[config.mk]
export PLATFORM = ihp-sg13g2
export DESIGN_NAME = seg7_scan_driver_flat
export DESIGN_NICKNAME = d
export VERILOG_FILES = /design/src/rtl/seg7_pkg.sv /design/src/rtl/seg7_scan_driver_if.sv /design/src/rtl/seg7_hex_decode.sv /design/src/rtl/seg7_scan_driver.sv /design/src/flat_wrapper.sv
export SDC_FILE = /design/constraint.sdc
export NUM_CORES = 1
export LEC_CHECK = 0
export BUFFER_PORTS_ARGS = -buffer_cell sg13g2_buf_2
export CORE_UTILIZATION = 35
export CTS_BUF_LIST = sg13g2_buf_4 sg13g2_buf_8 sg13g2_buf_16
export DETAILED_ROUTE_END_ITERATION = 12
export PLACE_DENSITY = 0.56
export SLEW_MARGIN = 20
export SYNTH_ARGS = -nofsm -noshare
export SYNTH_HDL_FRONTEND = slang
export SYNTH_SLANG_ARGS = --single-unit
[constraint.sdc]
create_clock -name clk -period 1.8 [get_ports clk]
set_clock_uncertainty 0.2 [all_clocks]
set_input_delay 0.36 -clock clk [delete_from_list [all_inputs] [get_ports clk]]
set_output_delay 0.36 -clock clk [all_outputs]
set_load 0.02 [all_outputs]
[src/rtl/seg7_pkg.sv]
// ---------------------------------------------------------------------------
// seg7_pkg
// Shared definitions for the seven-segment display blocks.
//   - SEG_HEX_0..SEG_HEX_F : logical segment patterns {G,F,E,D,C,B,A}, 1 = lit
//   - SEG_OFF              : all segments dark
//   - seg7_state_t         : scan controller states IDLE / BLANK / SHOW
// No ports (package).
// ---------------------------------------------------------------------------
package seg7_pkg;

    localparam logic [6:0] SEG_HEX_0 = 7'h3F;
    localparam logic [6:0] SEG_HEX_1 = 7'h06;
    localparam logic [6:0] SEG_HEX_2 = 7'h5B;
    localparam logic [6:0] SEG_HEX_3 = 7'h4F;
    localparam logic [6:0] SEG_HEX_4 = 7'h66;
    localparam logic [6:0] SEG_HEX_5 = 7'h6D;
    localparam logic [6:0] SEG_HEX_6 = 7'h7D;
    localparam logic [6:0] SEG_HEX_7 = 7'h07;
    localparam logic [6:0] SEG_HEX_8 = 7'h7F;
    localparam logic [6:0] SEG_HEX_9 = 7'h6F;
    localparam logic [6:0] SEG_HEX_A = 7'h77;
    localparam logic [6:0] SEG_HEX_B = 7'h7C;
    localparam logic [6:0] SEG_HEX_C = 7'h39;
    localparam logic [6:0] SEG_HEX_D = 7'h5E;
    localparam logic [6:0] SEG_HEX_E = 7'h79;
    localparam logic [6:0] SEG_HEX_F = 7'h71;

    localparam logic [6:0] SEG_OFF = 7'b0000000;

    typedef enum logic [1:0] {
        IDLE  = 2'd0,
        BLANK = 2'd1,
        SHOW  = 2'd2
    } seg7_state_t;

endpackage

[src/rtl/seg7_scan_driver_if.sv]
// ---------------------------------------------------------------------------
// seg7_scan_driver_if
// Bundle between application logic and the seven-segment scan driver.
//   en        : scan enable (0 = display dark)
//   value     : 4*DIGITS hex nibbles, nibble k drives digit k
//   dp_in     : per-digit decimal point request
//   blank     : per-digit force-off request
//   seg       : segment pins {G,F,E,D,C,B,A}
//   seg_dp    : decimal point pin
//   digit_en  : digit enable pins
//   scan_wrap : one-cycle pulse when the scan returns to digit 0
// Modports: master = application side, slave = driver side.
// ---------------------------------------------------------------------------
interface seg7_scan_driver_if #(
    parameter int DIGITS = 4
);
    logic                  en;
    logic [4*DIGITS-1:0]   value;
    logic [DIGITS-1:0]     dp_in;
    logic [DIGITS-1:0]     blank;
    logic [6:0]            seg;
    logic                  seg_dp;
    logic [DIGITS-1:0]     digit_en;
    logic                  scan_wrap;

    modport master (
        output en, value, dp_in, blank,
        input  seg, seg_dp, digit_en, scan_wrap
    );

    modport slave (
        input  en, value, dp_in, blank,
        output seg, seg_dp, digit_en, scan_wrap
    );
endinterface

[src/rtl/seg7_hex_decode.sv]
// ---------------------------------------------------------------------------
// seg7_hex_decode
// Combinational hex nibble to seven-segment pattern (logical, 1 = lit).
//   nibble  : 4-bit hex value
//   pattern : {G,F,E,D,C,B,A}
// ---------------------------------------------------------------------------
module seg7_hex_decode
    import seg7_pkg::*;
(
    input  logic [3:0] nibble,
    output logic [6:0] pattern
);

    always_comb begin
        pattern = SEG_OFF;
        case (nibble)
            4'h0: pattern = SEG_HEX_0;
            4'h1: pattern = SEG_HEX_1;
            4'h2: pattern = SEG_HEX_2;
            4'h3: pattern = SEG_HEX_3;
            4'h4: pattern = SEG_HEX_4;
            4'h5: pattern = SEG_HEX_5;
            4'h6: pattern = SEG_HEX_6;
            4'h7: pattern = SEG_HEX_7;
            4'h8: pattern = SEG_HEX_8;
            4'h9: pattern = SEG_HEX_9;
            4'hA: pattern = SEG_HEX_A;
            4'hB: pattern = SEG_HEX_B;
            4'hC: pattern = SEG_HEX_C;
            4'hD: pattern = SEG_HEX_D;
            4'hE: pattern = SEG_HEX_E;
            4'hF: pattern = SEG_HEX_F;
            default: pattern = SEG_OFF;
        endcase
    end

endmodule

[src/rtl/seg7_scan_driver.sv]
// ---------------------------------------------------------------------------
// seg7_scan_driver
// Time-multiplexed seven-segment driver. One digit is lit per slot of
// SLOT = CLK_HZ/REFRESH_HZ cycles; the first BLANK_CYC cycles of every slot
// are dark to avoid ghosting. Inputs are snapshotted once per frame so a
// frame is never torn by mid-scan updates.
// Ports:
//   clk  : system clock
//   rst  : synchronous reset, active-high
//   bus  : seg7_scan_driver_if.slave (en, value, dp_in, blank in;
//          seg, seg_dp, digit_en, scan_wrap out, all outputs registered)
// Optional feature macro: SEG7_LEADING_ZERO_SUPPRESS_EN
//   When defined, zero digits above digit 0 with no non-zero digit above
//   them show no segments (their decimal point still shows).
// ---------------------------------------------------------------------------
module seg7_scan_driver
    import seg7_pkg::*;
#(
    parameter int CLK_HZ         = 48000000,
    parameter int DIGITS         = 4,
    parameter int REFRESH_HZ     = 1000,
    parameter int BLANK_CYC      = 480,
    parameter int SEG_ACTIVE_LOW = 0,
    parameter int EN_ACTIVE_LOW  = 1
) (
    input logic               clk,
    input logic               rst,
    seg7_scan_driver_if.slave bus
);

    localparam int SLOT  = CLK_HZ / REFRESH_HZ;
    localparam int CNT_W = (SLOT > 1) ? $clog2(SLOT) : 1;
    localparam int IDX_W = (DIGITS > 1) ? $clog2(DIGITS) : 1;

    localparam logic [CNT_W-1:0] SLOT_LAST  = CNT_W'(SLOT - 1);
    localparam logic [CNT_W-1:0] BLANK_LAST = CNT_W'((BLANK_CYC > 0) ? BLANK_CYC - 1 : 0);
    localparam logic [IDX_W-1:0] IDX_LAST   = IDX_W'(DIGITS - 1);

    // Pin-level "off" values; XOR with these maps logical (1 = lit) to pins.
    localparam logic [6:0]        SEG_PIN_OFF = (SEG_ACTIVE_LOW != 0) ? 7'h7F : 7'h00;
    localparam logic              DP_PIN_OFF  = (SEG_ACTIVE_LOW != 0);
    localparam logic [DIGITS-1:0] EN_PIN_OFF  = (EN_ACTIVE_LOW != 0) ? {DIGITS{1'b1}} : {DIGITS{1'b0}};

    // With no blank interval every slot starts directly in SHOW.
    localparam seg7_state_t SLOT_START = (BLANK_CYC == 0) ? SHOW : BLANK;

    seg7_state_t          state;
    logic [CNT_W-1:0]     cnt;
    logic [IDX_W-1:0]     idx;
    logic [4*DIGITS-1:0]  snap_value;
    logic [DIGITS-1:0]    snap_dp;
    logic [DIGITS-1:0]    snap_blank;

    logic [3:0]           cur_nibble;
    logic [6:0]           hex_pattern;
    logic [DIGITS-1:0]    lz_mask;
    logic [DIGITS-1:0]    show_en;
    logic [6:0]           show_seg;
    logic                 show_dp;

    assign cur_nibble = snap_value[{idx, 2'b00} +: 4];

    seg7_hex_decode u_hex_decode (
        .nibble  (cur_nibble),
        .pattern (hex_pattern)
    );

`ifdef SEG7_LEADING_ZERO_SUPPRESS_EN
    logic higher_set;

    // Walk from the most significant digit down; a digit is a leading zero
    // until some digit at or above it holds a non-zero nibble.
    always_comb begin
        higher_set = 1'b0;
        lz_mask    = '0;
        for (int k = DIGITS - 1; k >= 1; k--) begin
            if (snap_value[4*k +: 4] != 4'h0) begin
                higher_set = 1'b1;
            end
            lz_mask[k] = !higher_set;
        end
    end
`else
    assign lz_mask = '0;
`endif

    // Logical view of the digit currently selected by idx. A blanked digit
    // is fully dark; a suppressed leading zero keeps its enable so the dp
    // can still show.
    always_comb begin
        show_en  = '0;
        show_seg = SEG_OFF;
        show_dp  = 1'b0;
        if (!snap_blank[idx]) begin
            show_en[idx] = 1'b1;
            show_dp      = snap_dp[idx];
            show_seg     = lz_mask[idx] ? SEG_OFF : hex_pattern;
        end
    end

    // Scan FSM. Outputs are registered from the state held before the edge,
    // so the pins lag the state by one cycle. The counter runs across the
    // whole slot (blank part included) and only clears at the slot end.
    always_ff @(posedge clk) begin
        if (rst) begin
            state         <= IDLE;
            cnt           <= '0;
            idx           <= '0;
            snap_value    <= '0;
            snap_dp       <= '0;
            snap_blank    <= '0;
            bus.digit_en  <= EN_PIN_OFF;
            bus.seg       <= SEG_PIN_OFF;
            bus.seg_dp    <= DP_PIN_OFF;
            bus.scan_wrap <= 1'b0;
        end else begin
            bus.scan_wrap <= 1'b0;

            if (state == SHOW) begin
                bus.digit_en <= show_en ^ EN_PIN_OFF;
                bus.seg      <= show_seg ^ SEG_PIN_OFF;
                bus.seg_dp   <= show_dp ^ DP_PIN_OFF;
            end else begin
                bus.digit_en <= EN_PIN_OFF;
                bus.seg      <= SEG_PIN_OFF;
                bus.seg_dp   <= DP_PIN_OFF;
            end

            if (!bus.en) begin
                state <= IDLE;
                cnt   <= '0;
                idx   <= '0;
            end else begin
                case (state)
                    IDLE: begin
                        state      <= SLOT_START;
                        cnt        <= '0;
                        idx        <= '0;
                        snap_value <= bus.value;
                        snap_dp    <= bus.dp_in;
                        snap_blank <= bus.blank;
                    end
                    BLANK: begin
                        cnt <= cnt + 1'b1;
                        if (cnt == BLANK_LAST) begin
                            state <= SHOW;
                        end
                    end
                    SHOW: begin
                        if (cnt == SLOT_LAST) begin
                            cnt   <= '0;
                            state <= SLOT_START;
                            if (idx == IDX_LAST) begin
                                // Explicit wrap keeps non-power-of-two DIGITS correct.
                                idx           <= '0;
                                snap_value    <= bus.value;
                                snap_dp       <= bus.dp_in;
                                snap_blank    <= bus.blank;
                                bus.scan_wrap <= 1'b1;
                            end else begin
                                idx <= idx + 1'b1;
                            end
                        end else begin
                            cnt <= cnt + 1'b1;
                        end
                    end
                    default: begin
                        state <= IDLE;
                    end
                endcase
            end
        end
    end

endmodule
[src/flat_wrapper.sv]
// flat-port wrapper written by rule: the top's interface ports become plain ports
module seg7_scan_driver_flat import seg7_pkg::*;
#(
    parameter int CLK_HZ         = 48000000,
    parameter int DIGITS         = 4,
    parameter int REFRESH_HZ     = 1000,
    parameter int BLANK_CYC      = 480,
    parameter int SEG_ACTIVE_LOW = 0,
    parameter int EN_ACTIVE_LOW  = 1
)
  (clk, rst, bus_en, bus_value, bus_dp_in, bus_blank, bus_seg, bus_seg_dp, bus_digit_en, bus_scan_wrap);
  seg7_scan_driver_if #(.DIGITS(DIGITS)) bus_i ();
  input logic clk;
  input logic rst;
  input wire logic [$bits(bus_i.en)-1:0] bus_en;
  input wire logic [$bits(bus_i.value)-1:0] bus_value;
  input wire logic [$bits(bus_i.dp_in)-1:0] bus_dp_in;
  input wire logic [$bits(bus_i.blank)-1:0] bus_blank;
  output wire logic [$bits(bus_i.seg)-1:0] bus_seg;
  output wire logic [$bits(bus_i.seg_dp)-1:0] bus_seg_dp;
  output wire logic [$bits(bus_i.digit_en)-1:0] bus_digit_en;
  output wire logic [$bits(bus_i.scan_wrap)-1:0] bus_scan_wrap;
  assign bus_i.en = bus_en;
  assign bus_i.value = bus_value;
  assign bus_i.dp_in = bus_dp_in;
  assign bus_i.blank = bus_blank;
  assign bus_seg = bus_i.seg;
  assign bus_seg_dp = bus_i.seg_dp;
  assign bus_digit_en = bus_i.digit_en;
  assign bus_scan_wrap = bus_i.scan_wrap;
  seg7_scan_driver #(.CLK_HZ(CLK_HZ), .DIGITS(DIGITS), .REFRESH_HZ(REFRESH_HZ), .BLANK_CYC(BLANK_CYC), .SEG_ACTIVE_LOW(SEG_ACTIVE_LOW), .EN_ACTIVE_LOW(EN_ACTIVE_LOW)) u_core (.clk(clk), .rst(rst), .bus(bus_i));
endmodule
[ihp-sg13g2_excerpts/config.mk]
# Some lines of ihp-sg13g2/config.mk
# The design's config.mk overrides what is set with ?=.
export DONT_USE_CELLS += \
sg13g2_lgcp_1 \
sg13g2_sighold \
sg13g2_slgcp_1 \
sg13g2_dfrbp_2
export CORE_MARGIN ?= 17.5
export PLACE_DENSITY ?= 0.65
export MIN_ROUTING_LAYER    ?= Metal2
export MAX_ROUTING_LAYER    ?= Metal5
[ihp-sg13g2_excerpts/tech.lef]
# Some lines of ihp-sg13g2/lef/sg13g2_tech.lef
LAYER Metal2
  TYPE ROUTING ;
  DIRECTION VERTICAL ;
  PITCH 0.48 ;
  WIDTH 0.20 ;
END Metal2
LAYER Metal3
  TYPE ROUTING ;
  DIRECTION HORIZONTAL ;
  PITCH 0.42 ;
  WIDTH 0.20 ;
END Metal3
LAYER Metal4
  TYPE ROUTING ;
  DIRECTION VERTICAL ;
  PITCH 0.48 ;
  WIDTH 0.20 ;
END Metal4
LAYER Metal5
  TYPE ROUTING ;
  DIRECTION HORIZONTAL ;
  PITCH 0.42 ;
  WIDTH 0.20 ;
END Metal5
# Some lines of ihp-sg13g2/lef/sg13g2_stdcell.lef
SITE CoreSite
  CLASS CORE ;
  SIZE 0.48 BY 3.78 ;
END CoreSite
[ihp-sg13g2_excerpts/setRC.tcl]
# Some lines of ihp-sg13g2/setRC.tcl
# Resistance in kohm and capacitance in pF, per um of wire. Final timing uses extracted values instead.
set_layer_rc -layer Metal2 -resistance 2.53519E-03 -capacitance 1.69121E-04
set_layer_rc -layer Metal3 -resistance 1.54329E-03 -capacitance 1.82832E-04
set_layer_rc -layer Metal4 -resistance 6.31424E-04 -capacitance 1.66454E-04
set_layer_rc -layer Metal5 -resistance 6.84051E-04 -capacitance 8.57431E-05
set_wire_rc -signal -resistance 2.07259E-03 -capacitance 1.73072E-04
set_wire_rc -clock -resistance 2.48603E-03 -capacitance 1.44812E-04
[ihp-sg13g2_excerpts/cells.lib]
/* Parts of the Liberty data used for synthesis and timing (excerpt, values as in the source). It
   holds, for a selection of cell families, the type with the most total area after synthesis (run
   1). It also covers part of the worst setup path after layout (run 1). Delay tables are given for
   some arcs of that path, cut to the rows and columns near its slews and loads. Of an arc's
   conditions, only those that set its delay on the path are kept. Further tables are examples, with
   their first few index points only. Other cells, attributes and tables are omitted. */
/* ihp-sg13g2/lib/sg13g2_stdcell_typ_1p20V_25C.lib */
library (sg13g2_stdcell_typ_1p20V_25C) {
  delay_model : table_lookup;
  capacitive_load_unit (1,pf);
  leakage_power_unit : "1pW";
  time_unit : "1ns";
  voltage_unit : "1V";
  input_threshold_pct_fall : 50;
  input_threshold_pct_rise : 50;
  nom_temperature : 25;
  nom_voltage : 1.2;
  output_threshold_pct_fall : 50;
  output_threshold_pct_rise : 50;
  slew_lower_threshold_pct_fall : 20;
  slew_lower_threshold_pct_rise : 20;
  slew_upper_threshold_pct_fall : 80;
  slew_upper_threshold_pct_rise : 80;
  operating_conditions (sg13g2_stdcell_typ_1p20V_25C) {
    process : 1;
    temperature : 25;
    voltage : 1.2;
  }
  power_lut_template (POWER_7x7ds1) {
    variable_1 : input_transition_time;
    variable_2 : total_output_net_capacitance;
  }
  lu_table_template (TIMING_DELAY_7x7ds1) {
    variable_1 : input_net_transition;
    variable_2 : total_output_net_capacitance;
  }
  power_lut_template (passive_POWER_7x1ds1) {
    variable_1 : input_transition_time;
  }
  cell (sg13g2_a21oi_2) {
    area : 14.5152;
    pin (Y) {
      direction : "output";
      function : "!((A1*A2)+B1)";
      timing () {
        related_pin : "B1";
        timing_sense : negative_unate;
        timing_type : combinational;
        when : "(A1 * !A2)";
        cell_fall (TIMING_DELAY_7x7ds1) {
          index_1 ("0.0966, 0.174, 0.3294");
          index_2 ("0.001, 0.0468");
          values ( \
            "0.0394624, 0.119988", \
            "0.0497939, 0.154382", \
            "0.0622819, 0.205823" \
          );
        }
      }
    }
    pin (A1) {
      direction : "input";
      capacitance : 0.00581304;
      rise_capacitance : 0.00575811;
      fall_capacitance : 0.00586796;
    }
    pin (A2) {
      direction : "input";
      capacitance : 0.00608028;
      rise_capacitance : 0.00617136;
      fall_capacitance : 0.0059892;
    }
    pin (B1) {
      direction : "input";
      capacitance : 0.00564011;
      rise_capacitance : 0.00578165;
      fall_capacitance : 0.00549856;
    }
  }
  cell (sg13g2_and2_1) {
    area : 9.072;
    pin (X) {
      direction : "output";
      function : "(A*B)";
      timing () {
        related_pin : "A";
        timing_sense : positive_unate;
        timing_type : combinational;
        cell_rise (TIMING_DELAY_7x7ds1) {
          index_1 ("0.0186, 0.0966");
          index_2 ("0.001, 0.0234, 0.039");
          values ( \
            "0.0662975, 0.135082, 0.178785", \
            "0.0984872, 0.168245, 0.211872" \
          );
        }
      }
    }
    pin (A) {
      direction : "input";
      capacitance : 0.00254256;
      rise_capacitance : 0.00254437;
      fall_capacitance : 0.00254074;
    }
    pin (B) {
      direction : "input";
      capacitance : 0.00253612;
      rise_capacitance : 0.0025895;
      fall_capacitance : 0.00248274;
    }
  }
  cell (sg13g2_buf_1) {
    area : 7.2576;
    pin (X) {
      direction : "output";
      function : "A";
      timing () {
        related_pin : "A";
        timing_sense : positive_unate;
        timing_type : combinational;
        cell_fall (TIMING_DELAY_7x7ds1) {
          index_1 ("0.0966, 0.174");
          index_2 ("0.039, 0.0648");
          values ( \
            "0.177085, 0.234525", \
            "0.198522, 0.256115" \
          );
        }
      }
    }
    pin (A) {
      direction : "input";
      capacitance : 0.00226339;
      rise_capacitance : 0.00229273;
      fall_capacitance : 0.00223405;
    }
  }
  cell (sg13g2_dfrbpq_1) {
    area : 48.9888;
    cell_leakage_power : 510.516;
    pin (Q) {
      direction : "output";
      function : "IQ";
      timing () {
        related_pin : "CLK";
        timing_sense : non_unate;
        timing_type : rising_edge;
        cell_rise (TIMING_DELAY_7x7ds1) {
          index_1 ("0.0186, 0.0966");
          index_2 ("0.001, 0.0234");
          values ( \
            "0.156312, 0.221556", \
            "0.193883, 0.259702" \
          );
        }
      }
    }
    pin (CLK) {
      direction : "input";
      capacitance : 0.00276968;
      rise_capacitance : 0.00296935;
      fall_capacitance : 0.00253673;
      internal_power () {
        rise_power (passive_POWER_7x1ds1) {
          index_1 ("0.0186, 0.0966");
          values ( \
            "0.0110468, 0.0106605" \
          );
        }
      }
    }
    pin (D) {
      direction : "input";
      capacitance : 0.00141962;
      rise_capacitance : 0.00140953;
      fall_capacitance : 0.00142972;
    }
    pin (RESET_B) {
      direction : "input";
      capacitance : 0.00508666;
      rise_capacitance : 0.00509659;
      fall_capacitance : 0.00507838;
    }
    ff (IQ,IQN) {
      clear : "RESET_B'";
      clocked_on : "CLK";
      next_state : "D";
    }
  }
  cell (sg13g2_mux2_1) {
    area : 18.144;
    cell_leakage_power : 246.339;
    pin (X) {
      direction : "output";
      function : "(!S*A0)+(S*A1)";
    }
    pin (A0) {
      direction : "input";
      capacitance : 0.00278055;
      rise_capacitance : 0.00282301;
      fall_capacitance : 0.00273808;
    }
    pin (A1) {
      direction : "input";
      capacitance : 0.00288461;
      rise_capacitance : 0.0029269;
      fall_capacitance : 0.00284232;
    }
    pin (S) {
      direction : "input";
      capacitance : 0.00505031;
      rise_capacitance : 0.00509659;
      fall_capacitance : 0.00500403;
    }
  }
  cell (sg13g2_mux2_2) {
    area : 19.9584;
    pin (X) {
      direction : "output";
      function : "(!S*A0)+(S*A1)";
      timing () {
        related_pin : "S";
        timing_sense : positive_unate;
        timing_type : combinational;
        when : "(!A0 * A1)";
        cell_fall (TIMING_DELAY_7x7ds1) {
          index_1 ("0.0966, 0.174");
          index_2 ("0.001, 0.0468");
          values ( \
            "0.16078, 0.239513", \
            "0.184982, 0.264767" \
          );
        }
      }
    }
    pin (A0) {
      direction : "input";
      capacitance : 0.00277208;
      rise_capacitance : 0.00281155;
      fall_capacitance : 0.0027326;
    }
    pin (A1) {
      direction : "input";
      capacitance : 0.00287527;
      rise_capacitance : 0.00291488;
      fall_capacitance : 0.00283566;
    }
    pin (S) {
      direction : "input";
      capacitance : 0.00504218;
      rise_capacitance : 0.0050886;
      fall_capacitance : 0.00499575;
    }
  }
  cell (sg13g2_nor2b_1) {
    area : 9.072;
    cell_leakage_power : 130.258;
    pin (Y) {
      direction : "output";
      function : "!(A+!B_N)";
      internal_power () {
        related_pin : "B_N";
        rise_power (POWER_7x7ds1) {
          index_1 ("0.0186, 0.0966");
          index_2 ("0.001, 0.0234, 0.039");
          values ( \
            "0.00436584, 0.0045332, 0.00452125", \
            "0.00426615, 0.00448037, 0.00457411" \
          );
        }
      }
    }
    pin (A) {
      direction : "input";
      capacitance : 0.00292348;
      rise_capacitance : 0.00299738;
      fall_capacitance : 0.00284958;
    }
    pin (B_N) {
      direction : "input";
      capacitance : 0.00226593;
      rise_capacitance : 0.00229613;
      fall_capacitance : 0.00223574;
    }
  }
  cell (sg13g2_nor4_2) {
    area : 21.7728;
    pin (Y) {
      direction : "output";
      function : "!(A+B+C+D)";
      timing () {
        related_pin : "C";
        timing_sense : negative_unate;
        timing_type : combinational;
        cell_rise (TIMING_DELAY_7x7ds1) {
          index_1 ("0.174, 0.3294, 0.6408");
          index_2 ("0.001, 0.0468, 0.078");
          values ( \
            "0.13108, 0.416917, 0.602156", \
            "0.153907, 0.466131, 0.653109", \
            "0.184139, 0.555214, 0.753106" \
          );
        }
      }
    }
    pin (A) {
      direction : "input";
      capacitance : 0.00575888;
      rise_capacitance : 0.00569235;
      fall_capacitance : 0.0058254;
    }
    pin (B) {
      direction : "input";
      capacitance : 0.00571716;
      rise_capacitance : 0.00569981;
      fall_capacitance : 0.0057345;
    }
    pin (C) {
      direction : "input";
      capacitance : 0.00567206;
      rise_capacitance : 0.00570015;
      fall_capacitance : 0.00564397;
    }
    pin (D) {
      direction : "input";
      capacitance : 0.00553397;
      rise_capacitance : 0.00571868;
      fall_capacitance : 0.00534926;
    }
  }
  cell (sg13g2_xor2_1) {
    area : 14.5152;
    cell_leakage_power : 184.817;
    pin (X) {
      direction : "output";
      function : "(A^B)";
    }
    pin (A) {
      direction : "input";
      capacitance : 0.00574527;
      rise_capacitance : 0.00581365;
      fall_capacitance : 0.00567688;
    }
    pin (B) {
      direction : "input";
      capacitance : 0.00513561;
      rise_capacitance : 0.00521677;
      fall_capacitance : 0.00505445;
    }
  }
}
; The excerpt's cells in the synthesized netlist (run 1)
[synth_cell_usage]
columns = lib_cell, n, total_area_um2
row1 = dfrbpq_1, 57, 2792.4
row2 = nor2b_1, 58, 526.2
row3 = mux2_1, 20, 362.9
row4 = xor2_1, 9, 130.6
row5 = mux2_2, 4, 79.8
row6 = and2_1, 5, 45.4
row7 = buf_1, 6, 43.5
row8 = nor4_2, 1, 21.8
row9 = a21oi_2, 1, 14.5
row10 = other types (26), 149, 1636.4
row11 = all cells, 310, 5653.5

; Slew, load and delay along the final worst setup path (run 1)
; With extracted wires. A load is pins plus wire; the timer also models wire resistance, so a delay can differ from the table's value at that load.
[layout_path_start]
kind = register -> register
launch_clock_arrival_ns = 0.4446
[layout_arcs]
columns = lib_cell, arc, edges, input_wire_delay_ns, input_transition_ns, fanout, load_cap_pF, cell_delay_ns
row1 = dfrbpq_1, CLK -> Q, rise -> rise, 0.0000, 0.0347, 4, 0.0174, 0.2119
row2 = and2_1, A -> X, rise -> rise, 0.0001, 0.0785, 4, 0.0185, 0.1452
row3 = nand4_1, C -> Y, rise -> fall, 0.0002, 0.0858, 3, 0.0160, 0.2226
row4 = nor4_2, C -> Y, fall -> rise, 0.0002, 0.2122, 1, 0.0073, 0.1767
row5 = a21oi_2, B1 -> Y, rise -> fall, 0.0001, 0.1395, 7, 0.0463, 0.1374
row6 = buf_1, A -> X, fall -> fall, 0.0006, 0.1544, 6, 0.0407, 0.1965
row7 = mux2_2, S -> X, fall -> fall, 0.0007, 0.1316, 1, 0.0022, 0.1738
[layout_capture]
arrival_time_ns = 1.7105
required_time_ns = 1.9342
path_slack_ns = 0.2237

==> qor.yml, run 1 <==
floorplan:
  die_h_um: 162
  start_util_pct: 35.8
  tapCellCount: 0
  design.core.area_mm2: 0.0158
  dieArea_mm2: 0.0263
  die-width_um: 162
  fp-row-count: 33
  ioPinCount: 40
timing:
  whs_ps: 22.1
  worst_slack_ps: 224
  fmax_mhz: 634
  relSlewSlack_pct: 84.1
  rsz0062_at_grt: "no"
  period_share_pct: 87.6
  setup_viol: 0
  drv_fanout: 1
  finalSetupTns_ps: 0
  report.final.slew_viol_count: 0
  tightest_slew_ps: 398
  final.min_clock_period_ps: 1580
  hold_violations: 0
hold_path:
  min-delay-start: "bus_value[0]"
  whs_path_depth: 3
  hp-class: "in2reg"
  hold_path_end: "u_core.snap_value[0]"
worst_setup_path:
  cp-startpoint: "u_core.cnt[12]"
  cp-start-kind: "flop"
  r2r_start: "u_core.cnt[12]"
  r2r_slack_ps: 220
  cp_slowest_cell: "nand4_1"
  crit_chain: "and2_1, nand4_1, nor4_2, a21oi_2, buf_1, mux2_2"
  crit_required_ps: 1930
  reg2reg_to: "u_core.snap_value[15]"
  cp_top_family: "simple AND/OR/NAND/NOR gates"
  critPathCaptureType: "flop"
  max_stage_delay_ps: 220
  worst-path-buf-inv: 1
  critPathKind: "reg2reg"
  critPathMaxFanout: 7
  rr_worst_depth: 6
  worstPathArrival_ps: 1710
logic_synthesis:
  yosys_register_bits: 57
  synth.top_cell.area_share_pct: 49.4
  ys_warn_count: 1
  synth.top_cells.by_count: "nor2b_1 (58), dfrbpq_1 (57), nor2_1 (25)"
  netlist_area_mm2: 0.00565
  synth_flop_cell: "dfrbpq_1"
  synth.avg_cell_area_um2: 18.2
  yosysSeqAreaShare_pct: 49.4
  synth_cell_types: 35
  synth.top_cells.by_area: "dfrbpq_1 (49%), nor2b_1 (9.3%), mux2_1 (6.4%)"
  post-synth-top-count-cell: "nor2b_1"
  syn_inst: 310
  yosysTopAreaCell: "dfrbpq_1"
placed_design:
  place.gp.congestion: 0.443
  pre_cts_slack_ps: 201
  dp.cells: 412
  dp_hpwl_um: 7210
  port_buffers: 39
clocking:
  cts_buffer_depth: 2
  numCtsBuffers: 17
  cts_sinks: 57
  cts_max_level: 4
  clk_latency_ps: 450
  clkTransAtPathRegs_ps: 30
  ctsResizeCount: 0
  cts-root-buf: "buf_4"
  cts_tree: "done"
power:
  finalPower_w: 0.00381
  p_per_area_mw_per_mm2: 508
  pwr-share-seq_pct: 46.0
  power_frac_comb_pct: 5.3
  power_leakage_nw: 564
  p_clk_share_pct: 48.7
  switchingPower_w: 0.000586
  p_int_w: 0.00322
  switching_share_pct: 15.4
  peakVddDrop_mv: 7.69
route:
  vias_per_cell: 5.20
  detail-route-antenna-nets: 0
  routedWlPerCell_um: 21.2
  first_pass_iters: 4
  wl_um: 9770
  drcViolationCount: 0
  drt_iter0_markers: 88
  num_vias: 2392
finish:
  nFillCells: 927
  area_growth_pct: 32.8
  final_cells: 460
  nNetsFinal: 482
  layout-drive-gt1-share_pct: 14.1
  diodes: 0
global_routing:
  grt.total_usage_pct: 5.42
  grt_pass1_vias: 2611
  grt.overflow.total: 0
  grt_max_degree: 17
  antenna_found_initial: 0
  grt_pass1_wl_um: 16200
run_status:
  violations: "fanout limit"
  outcome: "finished, violations left"
job:
  max-cap-violations: 0
cells in the final DEF, fill, tap and decap left out, types with 12 or more instances in the layout:
cell type / synthesis / final
buf_16: 0 / 16
dfrbpq_1: 57 / 57
nor2b_1: 58 / 58
buf_1: 6 / 25
buf_2: 2 / 40
nand3_1: 12 / 12
tiehi: 1 / 57
mux2_1: 20 / 20
dlygate4sd3_1: 0 / 24
inv_1: 8 / 15
nor2_1: 25 / 25
nand2_1: 13 / 13
worst max-delay path by stage:
stage	end	slack (ps)	cells after the start
after global routing	u_core.cnt[15]	80	6
after floorplan	u_core.snap_blank[0]	440	7
after CTS	u_core.cnt[15]	190	6
after global placement	u_core.cnt[9]	190	6
final	u_core.snap_value[15]	220	6
after detailed placement	u_core.cnt[15]	200	6
through the flow:
step | util [%] | area [um2]
floorplan | - | 6060
global placement | 40.1 | 6340
detailed placement | 40.1 | 6340
CTS | 47.5 | 7510
global route | 47.5 | 7510
finish | 47.5 | 7510
cell type report:
type / count / area [um2] / share of cell area, %
timing repair buffer: 89 / 936 / 12.5
inverter: 8 / 43.5 / 0.580
multi-input combinational: 225 / 2540 / 33.9
tie: 57 / 414 / 5.51
clock buffer: 17 / 740 / 9.86
sequential: 57 / 2790 / 37.2
clock inverter: 7 / 38.1 / 0.507
cell families after synthesis:
logic type,Yosys count,synth area share [%]
AO/OA/AOI/OAI,32,6.16
XOR/XNOR,15,3.85
other,1,0.128
flip-flops,57,49.4
AND/OR/NAND/NOR,149,23.8
buffers and inverters,27,5.49
multiplexers,29,11.2
worst reg2reg max path: cells and delay by family, from the launching register on:
kind	cells	stage delay, ps
compound gates	1	140
buf+inv	1	200
flops	1	210
mux	1	170
simple gates	3	550
sequential cells by signal (all words and copies together), names as in the netlist:
register / count
u_core.state: 2
u_core.cnt: 16
u_core.bus.seg: 7
u_core.bus.seg_dp: 1
u_core.snap_blank: 4
u_core.bus.scan_wrap: 1
u_core.bus.digit_en: 4
u_core.snap_dp: 4
u_core.idx: 2
u_core.snap_value: 16
power groups by stage:
stage / clock [W] / sequential, W / combinational, W
3_3_place_gp: 0 / 0.00177 / 0.000167
6_report: 0.00186 / 0.00175 / 0.000203
3_5_place_dp: 0 / 0.00177 / 0.000168
5_1_grt: 0.00196 / 0.00175 / 0.000222
2_1_floorplan: 0 / 0.00176 / 0.000136
4_1_cts: 0.00189 / 0.00175 / 0.000201
timing repair:
item                      4_1_cts  5_1_grt
hold endpoints to repair       24        0
hold buffers                   24        0
setup buffers                   0        0
layer usage:
metal	track usage, %	vias up	routed length, um
Metal4	0	0	18
Metal2	14.0	1026	5660
Metal3	8.28	8	4090
Metal1	-	1358	-
Metal5	0	-	0
Note: power is estimated with default switching activity, not from simulation.
==> inputs of run 2 (changes only) <==
==> constraint.sdc (replaced) <==
create_clock -name clk -period 1.75 [get_ports clk]
set_clock_uncertainty 0.2 [all_clocks]
set_input_delay 0.35 -clock clk [delete_from_list [all_inputs] [get_ports clk]]
set_output_delay 0.35 -clock clk [all_outputs]
set_load 0.02 [all_outputs]
==> run 2 against run 1 <==
  * The flow still finishes with violations (fanout limit)
  * Highest routed layer unchanged
  * Cell area rose by 0.44%
  * Maximum frequency fell by 2.1%
  * Sequential share of layout area shrank 0.16 points
  * Critical path type unchanged
  * Largest power group unchanged
==> qor.yml, run 2 (synthesis results as in run 1) <==
clocking:
  clkTransAtPathRegs_ps: 30  # about the same
  cts_tree: "done"
  cts_max_level: 4  # unchanged
  cts_sinks: 57  # unchanged
  cts-root-buf: "buf_4"
  cts_buffer_depth: 2  # unchanged
  numCtsBuffers: 17  # unchanged
  clk_latency_ps: 460  # about the same
  cts_setup_buffers: 0  # unchanged
global_routing:
  grt.total_usage_pct: 5.31  # -0.11 points
  antenna_found_initial: 0  # unchanged
  grt_pass1_wl_um: 15700  # -3.3%
  grt_max_degree: 17  # unchanged
  grt.overflow.total: 0  # unchanged
  grt_pass1_vias: 2609  # -0.077%
route:
  wl_um: 9520  # -2.5%
  num_vias: 2413  # +0.88%
  drt_iter0_markers: 106  # +20%
  routedWlPerCell_um: 20.6  # -3.1%
  drcViolationCount: 0  # unchanged
  vias_per_cell: 5.21  # +0.22%
  first_pass_iters: 5  # +1
  detail-route-antenna-nets: 0  # unchanged
floorplan:
  dieArea_mm2: 0.0263  # unchanged
  tapCellCount: 0  # unchanged
  start_util_pct: 35.8  # unchanged
  fp-row-count: 33  # unchanged
  die-width_um: 162  # unchanged
  design.core.area_mm2: 0.0158  # unchanged
  ioPinCount: 40  # unchanged
  die_h_um: 162  # unchanged
timing:
  period_share_pct: 92.0  # +4.5 points
  setup_viol: 0  # unchanged
  drv_fanout: 1  # unchanged
  hold_violations: 0  # unchanged
  tightest_slew_ps: 326  # -71.9 ps
  fmax_mhz: 621  # -2.1%
  finalSetupTns_ps: 0  # unchanged
  relSlewSlack_pct: 87.0  # +2.9 points
  rsz0062_at_grt: "no"
  final.min_clock_period_ps: 1610  # +34.3 ps
  report.final.slew_viol_count: 0  # unchanged
  whs_ps: 85.9  # +63.8 ps
finish:
  nNetsFinal: 485  # +0.62%
  layout_commonest_cell: "nor2b_1"
  layout-drive-gt1-share_pct: 14.3  # +0.12 points
  seq_area_mm2: 0.00279  # unchanged
  nFillCells: 927  # unchanged
  final_cell_mix: "nor2b_1 (58), dfrbpq_1 (57), tiehi (57)"
  multi_input_area_mm2: 0.00254  # unchanged
  area_growth_pct: 33.4
  biggestRegsByFlops: "u_core.cnt x16, u_core.snap_value x16, u_core.bus.seg x7"
  diodes: 0  # unchanged
worst_setup_path:
  r2r_slack_ps: 140  # -80 ps
  worstPathArrival_ps: 1730  # +20 ps
  cp-start-kind: "flop"
  critPathKind: "reg2reg"
  critPathCaptureType: "flop"
  crit_required_ps: 1870  # -60 ps
  critPathMaxFanout: 7  # unchanged
job:
  max-cap-violations: 0  # unchanged
power:
  p_per_area_mw_per_mm2: 519  # +2.2%
  peakVddDrop_mv: 8.59  # +12%
  power_leakage_nw: 564  # about the same
  finalPower_w: 0.00391  # +2.6%
placed_design:
  port_buffers: 39  # unchanged
  place.gp.congestion: 0.444  # +0.14%
  dp_hpwl_um: 7160  # -0.68%
hold_path:
  hp-class: "in2reg"
run_status:
  violations: "fanout limit"
  outcome: "finished, violations left"
## run 2: cell types whose count changed in the layout (fill, tap and decap cells not counted), sizes merged
cell	previous run	this run
buf	82	84
dlygate4sd3	24	25
## run 2: worst paths after layout
| kind | cells past startpoint | from | endpoint |
|---|---|---|---|
| worst max-delay path | 6 | u_core.cnt[2] | u_core.cnt[12] |
| worst min-delay path | 4 | rst | u_core.bus.digit_en[1] |
| worst max register to register | 6 | u_core.cnt[2] | u_core.cnt[12] |
| worst min register to register | 1 | u_core.snap_blank[1] | u_core.bus.digit_en[1] |
## run 2: cell type report
class	count	share of cell area, %
Sequential cell	57	37.0
Multi-Input combinational cell	225	33.7
Timing Repair Buffer	92	12.8
Clock buffer	17	9.82
Tie cell	57	5.49
Inverter	8	0.577
Clock inverter	7	0.505
## run 2: worst max-delay path, stage by stage (launching register included)
cell	delay [ps]
dfrbpq_1	210
nand3_1	190
or2_1	170
buf_1	130
or3_2	220
a21oi_1	250
nor3_1	100
## run 2: layer usage
metal | GRT usage, % | vias to the layer above | routed length (um)
Metal3 | 8.03 | 18 | 3960
Metal1 | - | 1361 | -
Metal4 | 0 | 0 | 70
Metal2 | 13.9 | 1034 | 5490
Metal5 | 0 | - | 0
## run 2: power by group
group          internal (W)  switching [W]
clock network       0.00141       0.000495
registers           0.00179      0.0000122
logic              0.000122      0.0000853
total               0.00332       0.000592
## run 2: metrics by stage
| stage | instances | worst slack (ps) | cell area (um2) | util [%] |
|---|---|---|---|---|
| 2_1_floorplan | 366 | 387 | 6060 | - |
| 3_3_place_gp | 414 | 162 | 6350 | 40.2 |
| 3_5_place_dp | 414 | 136 | 6350 | 40.2 |
| 4_1_cts | 462 | 134 | 7520 | 47.6 |
| 5_1_grt | 463 | 13.8 | 7540 | 47.7 |
| 6_report | 463 | 139 | 7540 | 47.7 |
## run 2: timing repair
item,in CTS,in global routing
hold endpoints to repair,24,1
hold buffers,24,1
endpoints found under the setup margin,0,0
resized for setup,0,0
==> inputs of run 3 (changes only) <==
--- a/config.mk
+++ b/config.mk
@@ -10,6 +10,7 @@
 export CTS_BUF_LIST = sg13g2_buf_4 sg13g2_buf_8 sg13g2_buf_16
 export DETAILED_ROUTE_END_ITERATION = 12
 export PLACE_DENSITY = 0.56
+export REMOVE_ABC_BUFFERS = 1
 export SLEW_MARGIN = 20
 export SYNTH_ARGS = -nofsm -noshare
 export SYNTH_HDL_FRONTEND = slang
==> run 3 against run 2 <==
  * Power up 0.44%
  * Sequential share of layout area about the same
  * Non-clock buffer count down 1
  * Clock power about the same
  * Cell count down 0.22%
  * Critical path depth down 1
  * Routed wire length down 2.9%
  * Maximum frequency up 0.92%
  * Via count up 0.50%
  * Die area unchanged
  * First-iteration DRC count up 10%
  * The run still ends with fanout limit unresolved
  * Flip-flop and latch count unchanged
==> qor.yml, run 3 (synthesis results as in run 1) <==
run_status:
  outcome: "finished, violations left"
  violations: "fanout limit"
floorplan:
  tapCellCount: 0  # unchanged
  start_util_pct: 35.8  # unchanged
  dieArea_mm2: 0.0263  # unchanged
  die_h_um: 162  # unchanged
  fp-row-count: 33  # unchanged
  die-width_um: 162  # unchanged
  ioPinCount: 40  # unchanged
  design.core.area_mm2: 0.0158  # unchanged
clocking:
  cts-root-buf: "buf_4"
  cts_buffer_depth: 2  # unchanged
  cts_tree: "done"
  clk_latency_ps: 460  # about the same
  clkTransAtPathRegs_ps: 30  # about the same
  cts_sinks: 57  # unchanged
  cts_max_level: 4  # unchanged
  cts_setup_buffers: 0  # unchanged
  numCtsBuffers: 17  # unchanged
route:
  wl_um: 9250  # -2.9%
  first_pass_iters: 4  # -1
  routedWlPerCell_um: 20.0  # -2.7%
  vias_per_cell: 5.25  # +0.71%
  drt_iter0_markers: 117  # +10%
  num_vias: 2425  # +0.50%
  detail-route-antenna-nets: 0  # unchanged
  drcViolationCount: 0  # unchanged
global_routing:
  use_metal2_pct: 13.0  # -0.83 points
  grt.overflow.total: 0  # unchanged
  use_metal3_pct: 8.77  # +0.75 points
  grt_max_degree: 17  # unchanged
  top_usage_layer: "Metal2"
  grt_pass1_vias: 2704  # +3.6%
  grt_pass1_wl_um: 15900  # +1.6%
  grt.total_usage_pct: 5.34  # +0.030 points
  metal4_usage_pct: 0  # unchanged
  antenna_found_initial: 0  # unchanged
worst_setup_path:
  critPathMaxFanout: 8  # +1
  critPathCaptureType: "flop"
  critPathKind: "reg2reg"
  cp-startpoint: "u_core.idx[0]"
  worstPathArrival_ps: 1700  # -30 ps
  r2r_start: "u_core.idx[0]"
  cp-start-kind: "flop"
  crit_required_ps: 1860  # about the same
timing:
  report.final.slew_viol_count: 0  # unchanged
  tightest_slew_ps: 407  # +80.8 ps
  relSlewSlack_pct: 83.8  # -3.2 points
  finalSetupTns_ps: 0  # unchanged
  rsz0062_at_grt: "no"
  drv_fanout: 1  # unchanged
  setup_viol: 0  # unchanged
  period_share_pct: 91.2  # -0.84 points
  hold_violations: 0  # unchanged
  final.min_clock_period_ps: 1600  # -14.7 ps
  fmax_mhz: 627  # +0.92%
hold_path:
  min-delay-start: "u_core.cnt[1]"
  hp-class: "reg2reg"
finish:
  diodes: 0  # unchanged
  final_cell_mix: "nor2b_1 (58), dfrbpq_1 (57), tiehi (57)"
  final_cells: 462  # -0.22%
  layout-drive-gt1-share_pct: 14.5  # +0.25 points
  finalInstanceArea_mm2: 0.00755  # +0.12%
  biggestRegsByFlops: "u_core.cnt x16, u_core.snap_value x16, u_core.bus.seg x7"
  area_growth_pct: 33.5
  post-route-util_pct: 47.8  # +0.057 points
  layout_commonest_cell: "nor2b_1"
  nNetsFinal: 484  # -0.21%
power:
  power_frac_comb_pct: 5.3  # about the same
  pwr-share-seq_pct: 45.9  # -0.2 points
  peakVddDrop_mv: 5.17  # -40%
  finalPower_w: 0.00393  # +0.44%
  p_clk_share_pct: 48.8  # +0.2 points
  power_leakage_nw: 567  # +0.56%
  p_per_area_mw_per_mm2: 520  # +0.32%
  p_int_w: 0.00332  # +0.11%
  switching_share_pct: 15.4  # +0.28 points
  switchingPower_w: 0.000606  # +2.3%
placed_design:
  place.gp.congestion: 0.465  # +4.8%
  dp_hpwl_um: 6830  # -4.5%
  port_buffers: 39  # unchanged
  dpl_cell_area_mm2: 0.00635  # -0.11%
  dp.cells: 412  # -0.48%
job:
  max-cap-violations: 0  # unchanged
[run 3: area by class of cell]
cell class | count | area, um2
multi-input combinational | 225 | 2540
inverter | 8 | 43.5
clock inverter | 7 | 38.1
timing repair buffer | 91 | 978
sequential | 57 | 2790
fill | 913 | 8260
tie | 57 | 414
clock buffer | 17 | 740
[run 3: layer usage]
layer / up-vias / wire length (um)
Metal1: 1358 / -
Metal2: 1044 / 4930
Metal3: 23 / 4190
Metal4: 0 / 132
Metal5: - / 0
[run 3: power by group through the flow]
stage / Combinational (W) / Sequential, W / Clock, W
2_1_floorplan: 0.000117 / 0.00182 / 0
3_3_place_gp: 0.000171 / 0.00182 / 0
3_5_place_dp: 0.000172 / 0.00182 / 0
4_1_cts: 0.000208 / 0.00180 / 0.00196
5_1_grt: 0.000231 / 0.00180 / 0.00202
6_report: 0.000210 / 0.00180 / 0.00192
[run 3: final timing paths]
path                                           to  slack (ps)  cells past startpoint
worst max-delay path            u_core.bus.seg[0]         150                      5
worst max register to register  u_core.bus.seg[0]         150                      5
worst min register to register      u_core.cnt[1]         110                      2
worst min-delay path                u_core.cnt[1]         110                      2
[run 3: what timing repair did]
item,in CTS,in global routing
setup endpoints to repair,0,0
endpoints found under the hold margin,26,0
hold buffers,26,0
gates resized for setup,0,0
[run 3: worst max-delay path: stages, from the launching register on]
cell and delay [ps]:
dfrbpq_1 370, mux4_1 430, nand2_1 140, and2_1 120, o21ai_1 60, a221oi_1 130
[run 3: per-stage QoR]
stage / worst slack, ps / hold slack, ps
5_1_grt: 20.1 / 115
6_report: 154 / 105
3_3_place_gp: 204 / 92.5
4_1_cts: 128 / 105
3_5_place_dp: 143 / 96.6
2_1_floorplan: 225 / 77.1
